--- src/rtl/decode_stage.sv ---
// RV32IM decode stage: registered decode, DEPTH-entry record FIFO, flush and halt/drain FSM.
// Optional DECODE_ILLEGAL_TRAP_EN: flag illegal encodings and stop in TRAP after draining.
module decode_stage #(
    parameter int unsigned XLEN   = 32,
    parameter int unsigned DEPTH  = 2,
    parameter int unsigned MUL_EN = 1
) (
    input  logic            clock,
    input  logic            nReset,
    input  logic            in_valid,
    output logic            in_ready,
    input  logic [31:0]     instr,
    input  logic [XLEN-1:0] pc,
    input  logic            flush,
    output logic            out_valid,
    input  logic            out_ready,
    output logic [XLEN-1:0] out_pc,
    output logic [4:0]      rs1,
    output logic [4:0]      rs2,
    output logic [4:0]      rd,
    output logic [XLEN-1:0] imm,
    output logic [3:0]      alu_func,
    output logic [2:0]      wdata_sel,
    output logic [2:0]      op2_immediate,
    output logic            op1_pc,
    output logic            op1_zero,
    output logic            load_control,
    output logic            store_control,
    output logic [2:0]      mem_size,
    output logic            is_branch,
    output logic [2:0]      branch_cond,
    output logic [1:0]      jump_sel,
    output logic [1:0]      mul_mode,
    output logic            illegal,
    output logic            program_done,
    output logic            trap
);
    localparam int unsigned CW = $clog2(DEPTH + 1);
    localparam int unsigned PW = (DEPTH > 1) ? $clog2(DEPTH) : 1;
    localparam logic [31:0] HALT_INSTR = 32'h0000_006F;

    localparam logic [3:0] FADD   = 4'd0;
    localparam logic [3:0] FSUB   = 4'd1;
    localparam logic [3:0] FSLL   = 4'd2;
    localparam logic [3:0] FSLT   = 4'd3;
    localparam logic [3:0] FSLTU  = 4'd4;
    localparam logic [3:0] FXOR   = 4'd5;
    localparam logic [3:0] FSRL   = 4'd6;
    localparam logic [3:0] FSRA   = 4'd7;
    localparam logic [3:0] FOR    = 4'd8;
    localparam logic [3:0] FAND   = 4'd9;
    localparam logic [3:0] FMULT  = 4'd10;
    localparam logic [3:0] FMULTH = 4'd11;
    localparam logic [3:0] FNONE  = 4'd15;

`ifdef DECODE_ILLEGAL_TRAP_EN
    localparam logic TRAP_EN = 1'b1;
`else
    localparam logic TRAP_EN = 1'b0;
`endif

    typedef struct packed {
        logic [XLEN-1:0] pc;
        logic [4:0]      rs1;
        logic [4:0]      rs2;
        logic [4:0]      rd;
        logic [XLEN-1:0] imm;
        logic [3:0]      alu_func;
        logic [2:0]      wdata_sel;
        logic [2:0]      op2_immediate;
        logic            op1_pc;
        logic            op1_zero;
        logic            load_control;
        logic            store_control;
        logic [2:0]      mem_size;
        logic            is_branch;
        logic [2:0]      branch_cond;
        logic [1:0]      jump_sel;
        logic [1:0]      mul_mode;
        logic            illegal;
    } rec_t;

    typedef enum logic [2:0] {S_RUN, S_DRAIN, S_DRAIN_T, S_HALT, S_TRAP} state_t;

    state_t          state_q, state_d;
    logic [CW-1:0]   count_q, count_d;
    logic [PW-1:0]   wr_ptr_q, wr_ptr_d, rd_ptr_q, rd_ptr_d;
    logic            done_q, done_d, trap_q, trap_d;
    rec_t            fifo_q [DEPTH];
    rec_t            fifo_d [DEPTH];
    rec_t            dec, head;
    logic            bad_c, push_c, pop_c, flush_c;

    logic [2:0]      f3;
    logic [6:0]      f7;
    logic [XLEN-1:0] imm_i, imm_s, imm_b, imm_u, imm_j;

    assign f3    = instr[14:12];
    assign f7    = instr[31:25];
    assign imm_i = XLEN'($signed(instr[31:20]));
    assign imm_s = XLEN'($signed({instr[31:25], instr[11:7]}));
    assign imm_b = XLEN'($signed({instr[31], instr[7], instr[30:25], instr[11:8], 1'b0}));
    assign imm_u = XLEN'($signed({instr[31:12], 12'h000}));
    assign imm_j = XLEN'($signed({instr[31], instr[19:12], instr[20], instr[30:21], 1'b0}));

    function automatic logic [3:0] base_alu(input logic [2:0] f);
        case (f)
            3'b000:  return FADD;
            3'b001:  return FSLL;
            3'b010:  return FSLT;
            3'b011:  return FSLTU;
            3'b100:  return FXOR;
            3'b101:  return FSRL;
            3'b110:  return FOR;
            default: return FAND;
        endcase
    endfunction

    function automatic logic [PW-1:0] ptr_inc(input logic [PW-1:0] p);
        return (p == PW'(DEPTH - 1)) ? '0 : p + PW'(1);
    endfunction

    // Instruction decode; any unrecognised encoding collapses to a NOP record.
    always_comb begin
        dec          = '0;
        dec.alu_func = FNONE;
        dec.pc       = pc;
        bad_c        = 1'b0;
        case (instr[6:0])
            7'b0110111, 7'b0010111: begin
                dec.rd            = instr[11:7];
                dec.imm           = imm_u;
                dec.alu_func      = FADD;
                dec.op1_zero      = ~instr[5] ? 1'b0 : 1'b1;
                dec.op1_pc        = ~instr[5];
                dec.op2_immediate = 3'b011;
                dec.wdata_sel     = 3'b001;
            end
            7'b1101111: begin
                dec.rd        = instr[11:7];
                dec.imm       = imm_j;
                dec.jump_sel  = 2'b10;
                dec.wdata_sel = 3'b010;
            end
            7'b1100111: begin
                dec.rs1           = instr[19:15];
                dec.rd            = instr[11:7];
                dec.imm           = imm_i;
                dec.alu_func      = FADD;
                dec.op2_immediate = 3'b001;
                dec.jump_sel      = 2'b11;
                dec.wdata_sel     = 3'b010;
                bad_c             = (f3 != 3'b000);
            end
            7'b1100011: begin
                dec.rs1           = instr[19:15];
                dec.rs2           = instr[24:20];
                dec.imm           = imm_b;
                dec.alu_func      = FADD;
                dec.op1_pc        = 1'b1;
                dec.op2_immediate = 3'b100;
                dec.is_branch     = 1'b1;
                dec.branch_cond   = f3;
                bad_c             = (f3[2:1] == 2'b01);
            end
            7'b0000011: begin
                dec.rs1           = instr[19:15];
                dec.rd            = instr[11:7];
                dec.imm           = imm_i;
                dec.alu_func      = FADD;
                dec.op2_immediate = 3'b001;
                dec.load_control  = 1'b1;
                dec.mem_size      = f3;
                dec.wdata_sel     = 3'b100;
                bad_c             = (f3 == 3'b011) || (f3[2:1] == 2'b11);
            end
            7'b0100011: begin
                dec.rs1           = instr[19:15];
                dec.rs2           = instr[24:20];
                dec.imm           = imm_s;
                dec.alu_func      = FADD;
                dec.op2_immediate = 3'b010;
                dec.store_control = 1'b1;
                dec.mem_size      = f3;
                bad_c             = (f3[2] || f3 == 3'b011);
            end
            7'b0010011: begin
                dec.rs1           = instr[19:15];
                dec.rd            = instr[11:7];
                dec.imm           = imm_i;
                dec.op2_immediate = 3'b001;
                dec.wdata_sel     = 3'b001;
                dec.alu_func      = base_alu(f3);
                if (f3 == 3'b001) bad_c = (f7 != 7'h00);
                else if (f3 == 3'b101) begin
                    if (f7 == 7'h20) dec.alu_func = FSRA;
                    else bad_c = (f7 != 7'h00);
                end
            end
            7'b0110011: begin
                dec.rs1       = instr[19:15];
                dec.rs2       = instr[24:20];
                dec.rd        = instr[11:7];
                dec.wdata_sel = 3'b001;
                if (f7 == 7'h00) dec.alu_func = base_alu(f3);
                else if (f7 == 7'h20 && f3 == 3'b000) dec.alu_func = FSUB;
                else if (f7 == 7'h20 && f3 == 3'b101) dec.alu_func = FSRA;
                else if (f7 == 7'h01 && MUL_EN != 0 && !f3[2]) begin
                    dec.alu_func = (f3 == 3'b000) ? FMULT : FMULTH;
                    dec.mul_mode = f3[1:0];
                end
                else bad_c = 1'b1;
            end
            7'b0001111: ;
            default: bad_c = 1'b1;
        endcase
        if (bad_c) begin
            dec          = '0;
            dec.alu_func = FNONE;
            dec.pc       = pc;
            dec.illegal  = TRAP_EN;
        end
    end

    assign flush_c  = flush && (state_q != S_HALT) && (state_q != S_TRAP);
    assign in_ready = (state_q == S_RUN) && (count_q < CW'(DEPTH)) && !flush;
    assign out_valid = (count_q != '0);
    assign push_c   = in_valid && in_ready;
    assign pop_c    = out_valid && out_ready;

    // FIFO bookkeeping and halt/drain state machine.
    always_comb begin
        state_d  = state_q;
        count_d  = count_q;
        wr_ptr_d = wr_ptr_q;
        rd_ptr_d = rd_ptr_q;
        fifo_d   = fifo_q;
        if (flush_c) begin
            count_d  = '0;
            wr_ptr_d = '0;
            rd_ptr_d = '0;
        end else begin
            if (push_c) begin
                fifo_d[wr_ptr_q] = dec;
                wr_ptr_d         = ptr_inc(wr_ptr_q);
            end
            if (pop_c) rd_ptr_d = ptr_inc(rd_ptr_q);
            count_d = count_q + CW'(push_c) - CW'(pop_c);
        end
        case (state_q)
            S_RUN: begin
                if (push_c && instr == HALT_INSTR) state_d = S_DRAIN;
                else if (push_c && bad_c && TRAP_EN) state_d = S_DRAIN_T;
            end
            S_DRAIN: begin
                if (flush_c) state_d = S_RUN;
                else if (count_q == '0) state_d = S_HALT;
            end
            S_DRAIN_T: begin
                if (flush_c) state_d = S_RUN;
                else if (count_q == '0) state_d = S_TRAP;
            end
            default: ;
        endcase
        done_d = done_q || (state_d == S_HALT);
        trap_d = trap_q || (TRAP_EN && state_d == S_TRAP);
    end

    always_ff @(posedge clock or negedge nReset) begin
        if (!nReset) begin
            state_q  <= S_RUN;
            count_q  <= '0;
            wr_ptr_q <= '0;
            rd_ptr_q <= '0;
            done_q   <= 1'b0;
            trap_q   <= 1'b0;
            for (int unsigned i = 0; i < DEPTH; i++) begin
                fifo_q[i]          <= '0;
                fifo_q[i].alu_func <= FNONE;
            end
        end else begin
            state_q  <= state_d;
            count_q  <= count_d;
            wr_ptr_q <= wr_ptr_d;
            rd_ptr_q <= rd_ptr_d;
            done_q   <= done_d;
            trap_q   <= trap_d;
            fifo_q   <= fifo_d;
        end
    end

    assign head          = fifo_q[rd_ptr_q];
    assign out_pc        = head.pc;
    assign rs1           = head.rs1;
    assign rs2           = head.rs2;
    assign rd            = head.rd;
    assign imm           = head.imm;
    assign alu_func      = head.alu_func;
    assign wdata_sel     = head.wdata_sel;
    assign op2_immediate = head.op2_immediate;
    assign op1_pc        = head.op1_pc;
    assign op1_zero      = head.op1_zero;
    assign load_control  = head.load_control;
    assign store_control = head.store_control;
    assign mem_size      = head.mem_size;
    assign is_branch     = head.is_branch;
    assign branch_cond   = head.branch_cond;
    assign jump_sel      = head.jump_sel;
    assign mul_mode      = head.mul_mode;
    assign illegal       = head.illegal;
    assign program_done  = done_q;
    assign trap          = trap_q;
endmodule

--- config.mk ---
export PLATFORM = asap7
export DESIGN_NAME = decode_stage
export DESIGN_NICKNAME = d
export VERILOG_FILES = /design/src/rtl/decode_stage.sv
export SDC_FILE = /design/constraint.sdc
export NUM_CORES = 1
export LEC_CHECK = 0
export BUFFER_PORTS_ARGS = -buffer_cell BUFx4_ASAP7_75t_R
export CAP_MARGIN = 20
export CORE_AREA = 1 1 19.7 19.9
export CORNER = BC
export DETAILED_ROUTE_END_ITERATION = 12
export DIE_AREA = 0 0 20.7 20.9
export GPL_ROUTABILITY_DRIVEN = 0
export GPL_TIMING_DRIVEN = 0
export PLACE_DENSITY = 0.77
export SLEW_MARGIN = 25
export SYNTH_ARGS = -nofsm -noshare
export SYNTH_HDL_FRONTEND = slang
export SYNTH_SLANG_ARGS = --single-unit
--- constraint.sdc ---
# times in ps, capacitances in fF
create_clock -name clock -period 250 [get_ports clock]
set_clock_uncertainty 20 [all_clocks]
set_input_delay 25 -clock clock [delete_from_list [all_inputs] [get_ports clock]]
set_output_delay 25 -clock clock [all_outputs]
set_load 0.5 [all_outputs]
[Yosys cells after proc, flatten, opt, wreduce, memory -nomap -nowiden]
Index checks and enable logic that the tools add are counted.
Storage, ports and cells
  register bits: 218
  input port bits: 69
  word-level logic and storage cells: 172
Operators by class
  $add $sub $neg: 4
  $lt $le $gt $ge: 4
  equality and inequality tests: 26
  muxes and demuxes: 57
  bitwise gates (word level): 4
  reductions and logical operators: 36
Operator list (number)
  $mux 105: 4
  $bwmux 210: 1
  $pmux 32 s5: 1
  $demux 105 s1: 1
  $mux 73: 1
  $eq 32x7->1 const B: 1
  $eq 7x6->1 const B: 4
  $mux 4: 7
  $pmux 4 s7: 1
  $eq 7x7->1 const B: 3
  $mux 3: 7
  $mux 1: 18
  $pmux 3 s3: 2
  $mux 5: 3
  $eq 7x5->1 const B: 2
  $eq 3x2->1 const B: 4
  $mux 2: 6
  $pmux 3 s4: 1
  $pmux 4 s3: 1
  $reduce_or 6->1: 2
  $logic_and 1x1->1: 11
  $eq 3x3->1 const B: 3
  $reduce_or 4->1: 2
  $eq 7x1->1 const B: 1
  30 further kinds: 44

[Logic depth before layout (Yosys ltp)]
Gate-level depths: netlist of run 1.
  depth in word-level cells: 9
  mapped depth: 11
  depth with buffers taken out: 6

[Worst setup path before layout of run 1]
OpenSTA, ideal clock, no wires.
  path type: input port to flip-flop
  from: input instr[4]
  to: register fifo_q[114] in the netlist's numbering
  library setup time: 14.7 ps
  arrival time: 215.4 ps
  slack: -0.1 ps
  stages on the path: 10
  cell sequence: BUFx3 > INVx2 > AND4x2 > OR3x2 > OA211x2 > BUFx6f > AND3x2 > BUFx6f > BUFx6f > AO22x2
On the way
  cells in the longest elaborated chain, start to end: 5
  elaborated cells on any way between the ends: 16
  classes of those cells: eq/ne: 10; mux: 4; reduce/logical: 2
Ends and longest elaborated chain
  start: declaration: line 12  | input logic [31:0] instr,
  $eq 7x6->1, or another cell as far along: line 129  | case (instr[6:0])
  $reduce_or 4->1 (no source line) or $reduce_or 2->1 (tied branches)
  $pmux 1 s7 or $mux 3 (tied branches): line 129
  $mux 73 *: line 217  | if (bad_c) begin
  $bwmux 210 *: line 244  | fifo_d[wr_ptr_q] = dec;
  end signal: assignment: line 288  | fifo_q <= fifo_d;
  end: declaration: line 89  | rec_t fifo_q [DEPTH];
Every way passes the cells marked *; elsewhere a longest branch is shown, timed or not.
A chain may end at the register's enable or synchronous reset.

[Final worst setup path of run 1]
  from: register rd_ptr_q
  to: output mem_size[0]
On the way
  cells in the longest elaborated chain, start to end: 4
Ends and longest elaborated chain
  start: declaration: line 87  | logic [PW-1:0] wr_ptr_q, wr_ptr_d, rd_ptr_q, rd_ptr_d;
  start signal: assignment: line 285  | rd_ptr_q <= rd_ptr_d;
  $not 1->2 (implied by the code): line 292  | assign head = fifo_q[rd_ptr_q];
  $mux 105 (implied by the code) (3 in series): line 292
  end: declaration: line 29  | output logic [2:0] mem_size,
No other way between the ends. The select of a mux whose other input is x is not followed.

==> results.sh, run 1 <==
export IMPL_cts_tree="done"
export IMPL_die_area_um2=433
export IMPL_synth_seq_area_share_pct=46.2
export IMPL_synthTopCellsByArea="DFFASRHQNx1, OA21x2, NAND2x1"
export IMPL_fin_crit_sh_pct=111
export IMPL_hold_violations=0
export IMPL_synth_top_cell_area_share_pct=46.2
export IMPL_grt_pass1_vias=13800
export IMPL_grt_usage_pct=13.8
export IMPL_synth_cell_types=44
export IMPL_fp_row_count=69
export IMPL_end_kind="output pin"
export IMPL_clock_fmax_mhz=3610
export IMPL_status="finished, violations left"
export IMPL_yosysTopAreaCell="DFFASRHQNx1"
export IMPL_ant_nets=0
export IMPL_vdd_drop_max_mv=5.49
export IMPL_ys_async_sr_fraction_pct=100
export IMPL_grt_pass1_wl_mm=7.57
export IMPL_vias=15100
export IMPL_yosysMostFrequentCell="DFFASRHQNx1"
export IMPL_worstPathRequired_ps=205
export IMPL_via_per_inst=7.17
export IMPL_dpl_cell_area_um2=203
export IMPL_final_setup_worst_slack_ps=-27.3
export IMPL_pre_cts_ws_ps=-31.6
export IMPL_power_density_nw_per_um2=9800
export IMPL_first_pass_iters=4
export IMPL_hold_path_class="in2reg"
export IMPL_top_level_ports=178
export IMPL_drt_wl_total_mm=5.07
export IMPL_worst_slew_pin_slew_ps=225
export IMPL_synth_common_cells="DFFASRHQNx1, INVx1, NAND2x1"
export IMPL_violations="setup timing"
export IMPL_cts_root_buf="BUFx4"
export IMPL_nNetsFinal=2020
export IMPL_fp_dieW_um=20.7
export IMPL_cts_buffers=26
export IMPL_maxCapViolations=0
export IMPL_clock_latency_ps=74
export IMPL_wl_per_cell_um=2.41
export IMPL_critical_path_arrival_ps=232
export IMPL_drc=0
export IMPL_critPathSlowestCell="DFFASRHQNx1"
export IMPL_synth_cells=1234
export IMPL_final_area_um2=242
export IMPL_path_common_cell="BUFx6f"
export IMPL_grt_max_degree=83
export IMPL_setup_viol=104
export IMPL_critPathMaxFanout=8
export IMPL_ys_flop_type="DFFASRHQNx1"
export IMPL_die_y_um=20.9
export IMPL_clockBufferDepth=3
export IMPL_criticalPathCategory="reg2out"
export IMPL_path_buf_inv=5
export IMPL_fin_crit_ps=277
export IMPL_netlist_area_um2=172
export IMPL_n_fill_cell=1646
export IMPL_gr_total_overflow=0
export IMPL_dp_hpwl_mm=3.25
export IMPL_worst_setup_path_start_kind="register"
export IMPL_core_area_um2=347
export IMPL_yosys_warnings=1
export IMPL_htreeDepth=1
export IMPL_leakage_uw=0.170
export IMPL_slew_headroom_pct=29.6
export IMPL_area_delta_synth_final_pct=40.3
export IMPL_drive_gt1_share_pct=47.2
export IMPL_slew_violations=0
export IMPL_slowest_delay_ps=47
export IMPL_syn_avg_cell_area_um2=0.140
export IMPL_ys_seq_elements=210
export IMPL_antenna_cells=0
export IMPL_rsz0062_at_grt="true"
export IMPL_drt_initial_drc_count=313
export IMPL_cp_cell_sequence="BUFx6f, BUFx12f, BUFx12f, BUFx6f, NAND2x1, OA21x2, BUFx6f"
export IMPL_critical_path_top_delay_family="buffers and inverters"
export IMPL_clock_sinks=210
export IMPL_clkTransAtPathRegs_ps=12
export IMPL_start_util_pct=49.6
export IMPL_io_buffers=167
worst min-delay path: cells and delay by family:
family                 cells  cell delay, ps
AO/OA/AOI/OAI              1              18
AND/OR/NAND/NOR            1              16
buffers and inverters      3              50
report_power, final:
group          switching (uW)  internal [uW]
Clock                     477            789
Combinational             149            130
Sequential          0.0000222            822
Total                     626           1740
layer usage:
metal	vias up	global-route usage [%]	part of all wire, %	wire length, um
M1	5380	-	-	-
M3	1439	29.7	51	2600
M7	-	0	0	0
M4	171	3.17	15	756
M2	8118	31.5	30	1540
M5	0	2.91	3.5	176
M6	0	0	0	0
cell type report:
class	instances	area, um^2	share of cell area, %
Buffer	108	12.6	5.23
Clock buffer	46	7.65	3.17
Clock inverter	1	0.321	0.133
Inverter	152	6.68	2.76
Multi-Input combinational cell	761	78.4	32.5
Sequential cell	210	79.6	33.0
Tap cell	138	4.02	1.67
Tie cell	212	9.27	3.84
Timing Repair Buffer	480	42.9	17.8
kinds of logic after synthesis:
group                     count (synthesis)  synth area share, %
xor gates and xnor gates                  4                0.373
and+or+nand+nor                         384                 20.5
buffers and inverters                   261                 9.10
AOI/OAI and AO/OA                       373                 23.7
DFF                                     210                 46.2
other                                     2               0.0508
cells in the final DEF, fill, tap and decap left out, types with 3 or more instances in the layout:
| master | n |
|---|---|
| OR2x2 | 9 |
| OR4x1 | 9 |
| OA21x2 | 130 |
| OAI21x1 | 3 |
| XOR2x2 | 3 |
| AO22x1 | 23 |
| BUFx4 | 139 |
| BUFx2 | 343 |
| AO32x1 | 34 |
| AND2x2 | 82 |
| BUFx12 | 3 |
| BUFx6f | 56 |
| AND4x1 | 9 |
| OR3x1 | 16 |
| NAND2x1 | 117 |
| AND3x1 | 29 |
| BUFx12f | 16 |
| AO22x2 | 24 |
| AOI22x1 | 7 |
| AO21x1 | 114 |
| BUFx3 | 23 |
| AND5x1 | 21 |
| BUFx8 | 33 |
| DFFASRHQNx1 | 210 |
| INVx1 | 150 |
| OR5x1 | 5 |
| NAND2x2 | 26 |
| OAI22x1 | 24 |
| NOR2x1 | 50 |
| BUFx4f | 18 |
| OA22x2 | 3 |
| TIEHIx1 | 210 |
| AOI21x1 | 5 |
through the flow:
| step | util [%] | cells | hold WS, ps | total power, uW | setup TNS [ps] |
|---|---|---|---|---|---|
| global route | 69.6 | 2108 | 0.413 | 2420 | -2836 |
| CTS | 68.8 | 2100 | 0.0816 | 2360 | -2136 |
| finish | 69.6 | 2108 | 3.57 | 2370 | -2310 |
| floorplan | - | 1444 | -20.8 | 933 | 0 |
| global placement | 58.3 | 1749 | 18.3 | 1020 | -3068 |
| detailed placement | 58.5 | 1751 | 11.5 | 1020 | -3167 |
repair_timing:
item / CTS / global route
hold endpoints to repair: 401 / 0
setup endpoints to repair: 265 / 215
hold buffers: 292 / 0
pin swaps: 7 / 8
setup buffers: 5 / 5
gates resized for setup: 163 / 61
gates cloned: 6 / 3
path summary, 6_finish.rpt:
path / endpoint / cells past startpoint / slack [ps] / start
hold reg to reg: fifo_q[153] / 1 / 19 / fifo_q[153]
max in group asynchronous: fifo_q[129] / 5 / 45 / nReset
setup / recovery: mem_size[0] / 7 / -27 / rd_ptr_q
min in group asynchronous: fifo_q[76] / 4 / 6 / nReset
setup reg to reg: fifo_q[88] / 6 / 5 / count_q[1]
hold / removal: fifo_q[36] / 5 / 4 / instr[30]
registers in the layout, indices dropped and copies added (netlist names):
| register | cells |
|---|---|
| program_done | 1 |
| count_q | 2 |
| state_q | 3 |
| wr_ptr_q | 1 |
| fifo_q | 202 |
| rd_ptr_q | 1 |
No activity file was read; power rests on OpenSTA's default activity.
==> run 2: changes to the inputs <==
Settings changed: ABC_AREA set to 1, CORE_AREA 1 1 19.7 19.9 to 1 1 20.2 20.4, CTS_BUF_LIST set to BUFx16f_ASAP7_75t_R, DIE_AREA 0 0 20.7 20.9 to 0 0 21.2 21.4.
==> run 2 against run 1 <==
Compared with the run above: the flow still finishes with violations (setup timing); combinational power rose to 12 times the previous value; wire length decreased by 11%; via count fell by 8.0%; total power rose to 2.9 times the previous value; highest routed layer unchanged; sequential share of layout area up 0.34 points; cell count fell by 3.0%; critical path type unchanged; synthesized area rose by 5.1%; maximum frequency up 8.7%; cell area is 1.0% lower; clock power is 25% lower; non-clock buffer count shrank 158; first-iteration DRC count is 5.1% lower.
==> results.sh, run 2 <==
export IMPL_cts_tree="done"
export IMPL_slew_violations=0
export IMPL_area_delta_synth_final_pct=32.1
export IMPL_power_total_uw=6790
export IMPL_first_pass_iters=5
export IMPL_die_area_um2=454
export IMPL_grt_pass1_vias=12600
export IMPL_drive_gt1_share_pct=34.1
export IMPL_clock_latency_ps=56
export IMPL_critPathMaxFanout=10
export IMPL_top_level_ports=178
export IMPL_grt_usage_pct=11.5
export IMPL_path_buf_inv=4
export IMPL_gr_total_overflow=0
export IMPL_ant_nets=0
export IMPL_start_util_pct=49.2
export IMPL_synth_cells=1323
export IMPL_switchingPower_uw=2240
export IMPL_synth_seq_area_share_pct=44.0
export IMPL_synth_cell_types=34
export IMPL_nNetsFinal=1965
export IMPL_yosysTopAreaCell="DFFASRHQNx1"
export IMPL_syn_avg_cell_area_um2=0.137
export IMPL_m2_length_mm=1.52
export IMPL_synth_xor_area_share_pct=0.177
export IMPL_drt_initial_drc_count=297
export IMPL_worst_setup_path_start_kind="register"
export IMPL_regMostFlops="fifo_q"
export IMPL_layout_common_cells="NOR2x1, DFFASRHQNx1, TIEHIx1"
export IMPL_clockBufferDepth=3
export IMPL_netlist_area_um2=181
export IMPL_synthSimpleGateAreaFrac_pct=26.1
export IMPL_fp_dieW_um=21.2
export IMPL_synthTopCellsByArea="DFFASRHQNx1, NOR2x1, AO21x1"
export IMPL_n_fill_cell=1753
export IMPL_vias=13900
export IMPL_final_area_um2=239
export IMPL_final_common_cell="NOR2x1"
export IMPL_status="finished, violations left"
export IMPL_fp_row_count=71
export IMPL_intPower_uw=4560
export IMPL_vdd_drop_max_mv=8.95
export IMPL_wl_per_cell_um=2.20
export IMPL_worst_slew_pin_slew_ps=136
export IMPL_cts_buffers=13
export IMPL_cp_cell_sequence="BUFx6f, BUFx12f, BUFx2, AO21x1, BUFx4"
export IMPL_final_setup_worst_slack_ps=-5.17
export IMPL_drc=0
export IMPL_io_buffers=173
export IMPL_multi_input_area_um2=88.2
export IMPL_end_kind="output pin"
export IMPL_power_density_nw_per_um2=28400
export IMPL_r2r_slack_ps=-0.6
export IMPL_wl_m4_um=554
export IMPL_ys_async_sr_fraction_pct=100
export IMPL_hold_path_class="in2reg"
export IMPL_largest_reg_flops=202
export IMPL_criticalPathCategory="reg2out"
export IMPL_slowest_delay_ps=46
export IMPL_htreeDepth=1
export IMPL_cts_root_buf="BUFx16f"
export IMPL_grt_max_degree=80
export IMPL_setup_viol=28
export IMPL_swShare_pct=32.9
export IMPL_dp_hpwl_mm=3.19
export IMPL_dp_cells=1851
export IMPL_critPathSlowestCell="DFFASRHQNx1"
export IMPL_clock_power_share_pct=14.0
export IMPL_yosys_warnings=1
export IMPL_ys_seq_elements=210
export IMPL_yosysMostFrequentCell="NOR2x1"
export IMPL_critical_path_top_delay_family="buffers and inverters"
export IMPL_synth_comb_area_leader="simple AND/OR/NAND/NOR gates"
export IMPL_power_frac_seq_pct=35.9
export IMPL_synth_common_cells="NOR2x1, DFFASRHQNx1, AO21x1"
export IMPL_violations="setup timing"
export IMPL_die_y_um=21.4
export IMPL_yosys_area_share_adder_pct=0
export IMPL_clock_fmax_mhz=3920
export IMPL_clkTransAtPathRegs_ps=24
export IMPL_critical_path_arrival_ps=210
export IMPL_ys_flop_type="DFFASRHQNx1"
export IMPL_via_per_inst=6.80
export IMPL_synth_top_cell_area_share_pct=44.0
export IMPL_hold_violations=0
export IMPL_grt_pass1_wl_mm=6.71
export IMPL_antenna_cells=0
export IMPL_fin_crit_ps=255
export IMPL_clock_sinks=210
export IMPL_stdcell_count=2044
export IMPL_fin_crit_sh_pct=102
export IMPL_synth_compound_area_share_pct=21.6
export IMPL_reg_top3="fifo_q (202), state_q (3), count_q (2)"
export IMPL_leakage_uw=0.138
export IMPL_core_area_um2=367
export IMPL_slew_headroom_pct=57.4
export IMPL_dpl_cell_area_um2=213
export IMPL_m3_length_mm=2.28
export IMPL_pre_cts_ws_ps=-37.3
export IMPL_drt_wl_total_mm=4.50
export IMPL_maxCapViolations=0
export IMPL_rsz0062_at_grt="true"
export IMPL_pwr_share_comb_pct=50.1
export IMPL_worstPathRequired_ps=205
export IMPL_seqCellArea_um2=79.6
[run 2: metal layers]
layer | GRT usage, % | vias to the layer above | part of all wire (%)
M3 | 24.6 | 1078 | 51
M4 | 2.07 | 120 | 12
M5 | 2.23 | 0 | 3.1
M6 | 0 | 0 | 0
M7 | 0 | - | 0
M1 | - | 5100 | -
M2 | 26.7 | 7600 | 34
[run 2: what timing repair did]
item,in CTS,in global routing
endpoints found under the setup margin,302,280
endpoints found under the hold margin,258,0
hold buffers,145,0
gates resized for setup,77,150
pin swaps,1,5
gates cloned,0,14
setup buffers,2,14
[run 2: path summary, 6_finish.rpt]
path	start	cells after the start	end
max in group asynchronous	nReset	8	fifo_q[92]
hold / removal	instr[21]	5	fifo_q[27]
setup / recovery	rd_ptr_q	5	imm[11]
setup reg to reg	state_q[0]	10	fifo_q[49]
min in group asynchronous	nReset	7	fifo_q[44]
hold reg to reg	program_done	1	program_done
[run 2: layout make-up]
type	instances	area share, %
buffer	79	4.87
timing repair buffer	351	14.3
multi-input combinational	872	36.9
tap	142	1.73
sequential	210	33.3
tie	212	3.88
clock buffer	13	1.74
inverter	157	2.99
clock inverter	8	0.329
[run 2: worst register-to-register path, stage by stage, from the launching register on]
cell         delay, ps
DFFASRHQNx1         49
INVx2               10
NOR2x1              11
AND4x2              31
NAND2x2             13
INVx3               12
NAND2x2             11
BUFx6f              21
BUFx4f              23
AND2x2              22
AOI21x1              8
[run 2: stage by stage]
step	hold slack, ps	utilization, %	TNS (ps)
2_1_floorplan	-20.8	-	0
3_3_place_gp	17.5	57.7	-4611
3_5_place_dp	-2.93	57.9	-4596
4_1_cts	0.492	62.7	-29.5
5_1_grt	3.00	65.1	-295
6_report	0.321	65.1	-52.4
[run 2: cells by family after synthesis]
logic type,count (synthesis)
compound gates,381
xor+xnor,2
buf+inv,239
flops,210
other cells,2
simple gates,489
[run 2: power groups by stage]
stage	Clock, uW	Combinational (uW)	Sequential, uW
global route	991	3560	2470
finish	950	3410	2440
detailed placement	0	3030	2430
CTS	956	3150	2410
floorplan	0	1950	2400
global placement	0	3000	2440
==> run 3: changes to the inputs <==
Settings changed: BUFFER_PORTS_ARGS -buffer_cell BUFx4_ASAP7_75t_R to -buffer_cell BUFx2_ASAP7_75t_R.
==> run 3 against run 2 <==
Compared with the run above: setup slack better by 8.9 ps; sequential share of layout area up 1.2 points; combinational power decreased by 15%; cell area shrank 3.5%; first-iteration DRC count increased by 5.4%; sequential power hardly changed; the run now ends clean; total power is 7.8% lower; critical path type is now reg2reg; highest routed layer unchanged.
==> results.sh, run 3 (synthesis gave the netlist of run 2 again) <==
export IMPL_maxCapViolations=0
export IMPL_fin_crit_ps=246
export IMPL_critPathMaxFanout=10
export IMPL_pre_cts_ws_ps=-36.8
export IMPL_critical_path_arrival_ps=266
export IMPL_cts_root_buf="BUFx16f"
export IMPL_status="complete, no violations"
export IMPL_worst_slew_pin_slew_ps=173
export IMPL_cp_cell_sequence="INVx2, NOR2x1, AND4x1, BUFx3, NAND2x2, INVx3, NAND2x2, INVx3, BUFx12f, BUFx12f, AOI21x1"
export IMPL_hold_depth=6
export IMPL_core_area_um2=367
export IMPL_largest_reg_flops=202
export IMPL_r2r_cells=11
export IMPL_clock_latency_ps=53
export IMPL_slowest_delay_ps=46
export IMPL_slew_headroom_pct=45.9
export IMPL_grt_pass1_wl_mm=6.94
export IMPL_path_buf_inv=6
export IMPL_top_level_ports=178
export IMPL_wl_per_cell_um=2.16
export IMPL_via_per_inst=6.75
export IMPL_die_area_um2=454
export IMPL_whs_endpoint="fifo_q[57]"
export IMPL_r2r_slack_ps=4
export IMPL_critPathSlowestCell="DFFASRHQNx1"
export IMPL_regMostFlops="fifo_q"
export IMPL_fp_dieW_um=21.2
export IMPL_criticalPathCategory="reg2reg"
export IMPL_layout_common_cells="BUFx2, NOR2x1, DFFASRHQNx1, TIEHIx1, AO21x1"
export IMPL_dp_hpwl_mm=3.23
export IMPL_final_common_cell="BUFx2"
export IMPL_reg2reg_to="fifo_q[41]"
export IMPL_die_y_um=21.4
export IMPL_leakage_uw=0.126
export IMPL_vias=14000
export IMPL_end_kind="register"
export IMPL_drive_gt1_share_pct=33.6
export IMPL_clock_fmax_mhz=4060
export IMPL_gr_total_overflow=0
export IMPL_clockBufferDepth=3
export IMPL_area_delta_synth_final_pct=27.6
export IMPL_rsz0062_at_grt="true"
export IMPL_antenna_cells=0
export IMPL_grt_max_degree=85
export IMPL_first_pass_iters=3
export IMPL_hold_ws_ps=2.32
export IMPL_utilization_pct=62.8
export IMPL_drt_wl_total_mm=4.49
export IMPL_worstReg2RegStart="state_q[0]"
export IMPL_drc=0
export IMPL_htreeDepth=1
export IMPL_hold_start="instr[31]"
export IMPL_final_setup_worst_slack_ps=3.75
export IMPL_grt_usage_pct=11.9
export IMPL_power_total_uw=6270
export IMPL_hold_path_class="in2reg"
export IMPL_reg_top3="fifo_q (202), state_q (3), count_q (2)"
export IMPL_worst_setup_path_start_kind="register"
export IMPL_fp_row_count=71
export IMPL_critical_path_top_delay_family="buffers and inverters"
export IMPL_nNetsFinal=1993
export IMPL_cts_buffers=13
export IMPL_start_util_pct=49.2
export IMPL_grt_pass1_vias=12800
export IMPL_clkTransAtPathRegs_ps=14
export IMPL_fin_crit_sh_pct=98.5
export IMPL_setup_viol=0
export IMPL_slew_violations=0
export IMPL_vdd_drop_max_mv=8.60
export IMPL_worstPathRequired_ps=269
export IMPL_drt_initial_drc_count=313
export IMPL_io_buffers=173
export IMPL_ant_nets=0
export IMPL_power_density_nw_per_um2=27200
export IMPL_clock_sinks=210
export IMPL_hold_violations=0
export IMPL_n_fill_cell=1789
export IMPL_cts_tree="done"
-- run 3: cell type report --
type	count	area, um^2	share of cell area (%)
well taps	142	4.14	1.79
plain buffers	82	10.0	4.34
multi-input cells	872	86.8	37.6
inverters	157	7.12	3.08
flip-flops and latches	210	79.6	34.5
repair buffers	376	28.9	12.5
clock inverters	8	0.846	0.366
clock buffers	13	4.17	1.81
tie cells	212	9.27	4.02
-- run 3: how the worst max path moves through the flow --
stage | end | cells after the start | slack, ps | startpoint
after floorplan | fifo_q[89] | 11 | 2 | state_q[0]
after global placement | fifo_q[127] | 1 | -183 | nReset
after detailed placement | fifo_q[45] | 11 | -37 | state_q[0]
after CTS | fifo_q[45] | 11 | 0.2 | state_q[0]
after global routing | fifo_q[41] | 11 | -4 | state_q[0]
final | fifo_q[41] | 11 | 4 | state_q[0]
-- run 3: power breakdown --
group	total, uW	switching, uW	internal (uW)
combinational	2890	1330	1560
clock	961	467	494
sequential	2410	343	2070
total	6270	2140	4120
-- run 3: what timing repair did --
item,4_1_cts,5_1_grt
endpoints found under the setup margin,294,223
pin swaps,1,4
hold endpoints to repair,240,3
setup buffers,4,8
hold buffers,184,2
resized for setup,78,28
gates cloned,0,1
-- run 3: tightest hold or removal path, stage by stage --
cell,delay (ps)
BUFx2,11
BUFx2,17
INVx1,8
AOI21x1,8
NAND2x2,10
AOI21x1,7
-- run 3: metal layers --
layer | vias to the layer above | wire length, um | GRT usage, %
M5 | 0 | 147 | 2.46
M6 | 0 | 0 | 0
M4 | 133 | 524 | 2.52
M7 | - | 0 | 0
M1 | 5156 | - | -
M2 | 7667 | 1540 | 27.5
M3 | 1025 | 2280 | 25.2
-- run 3: per-stage QoR --
step	setup TNS [ps]	cells	area (um^2)
6_report	0	2072	231
2_1_floorplan	0	1533	190
3_5_place_dp	-4690	1850	208
3_3_place_gp	-18417	1848	207
4_1_cts	0	2059	228
5_1_grt	-50.7	2072	231
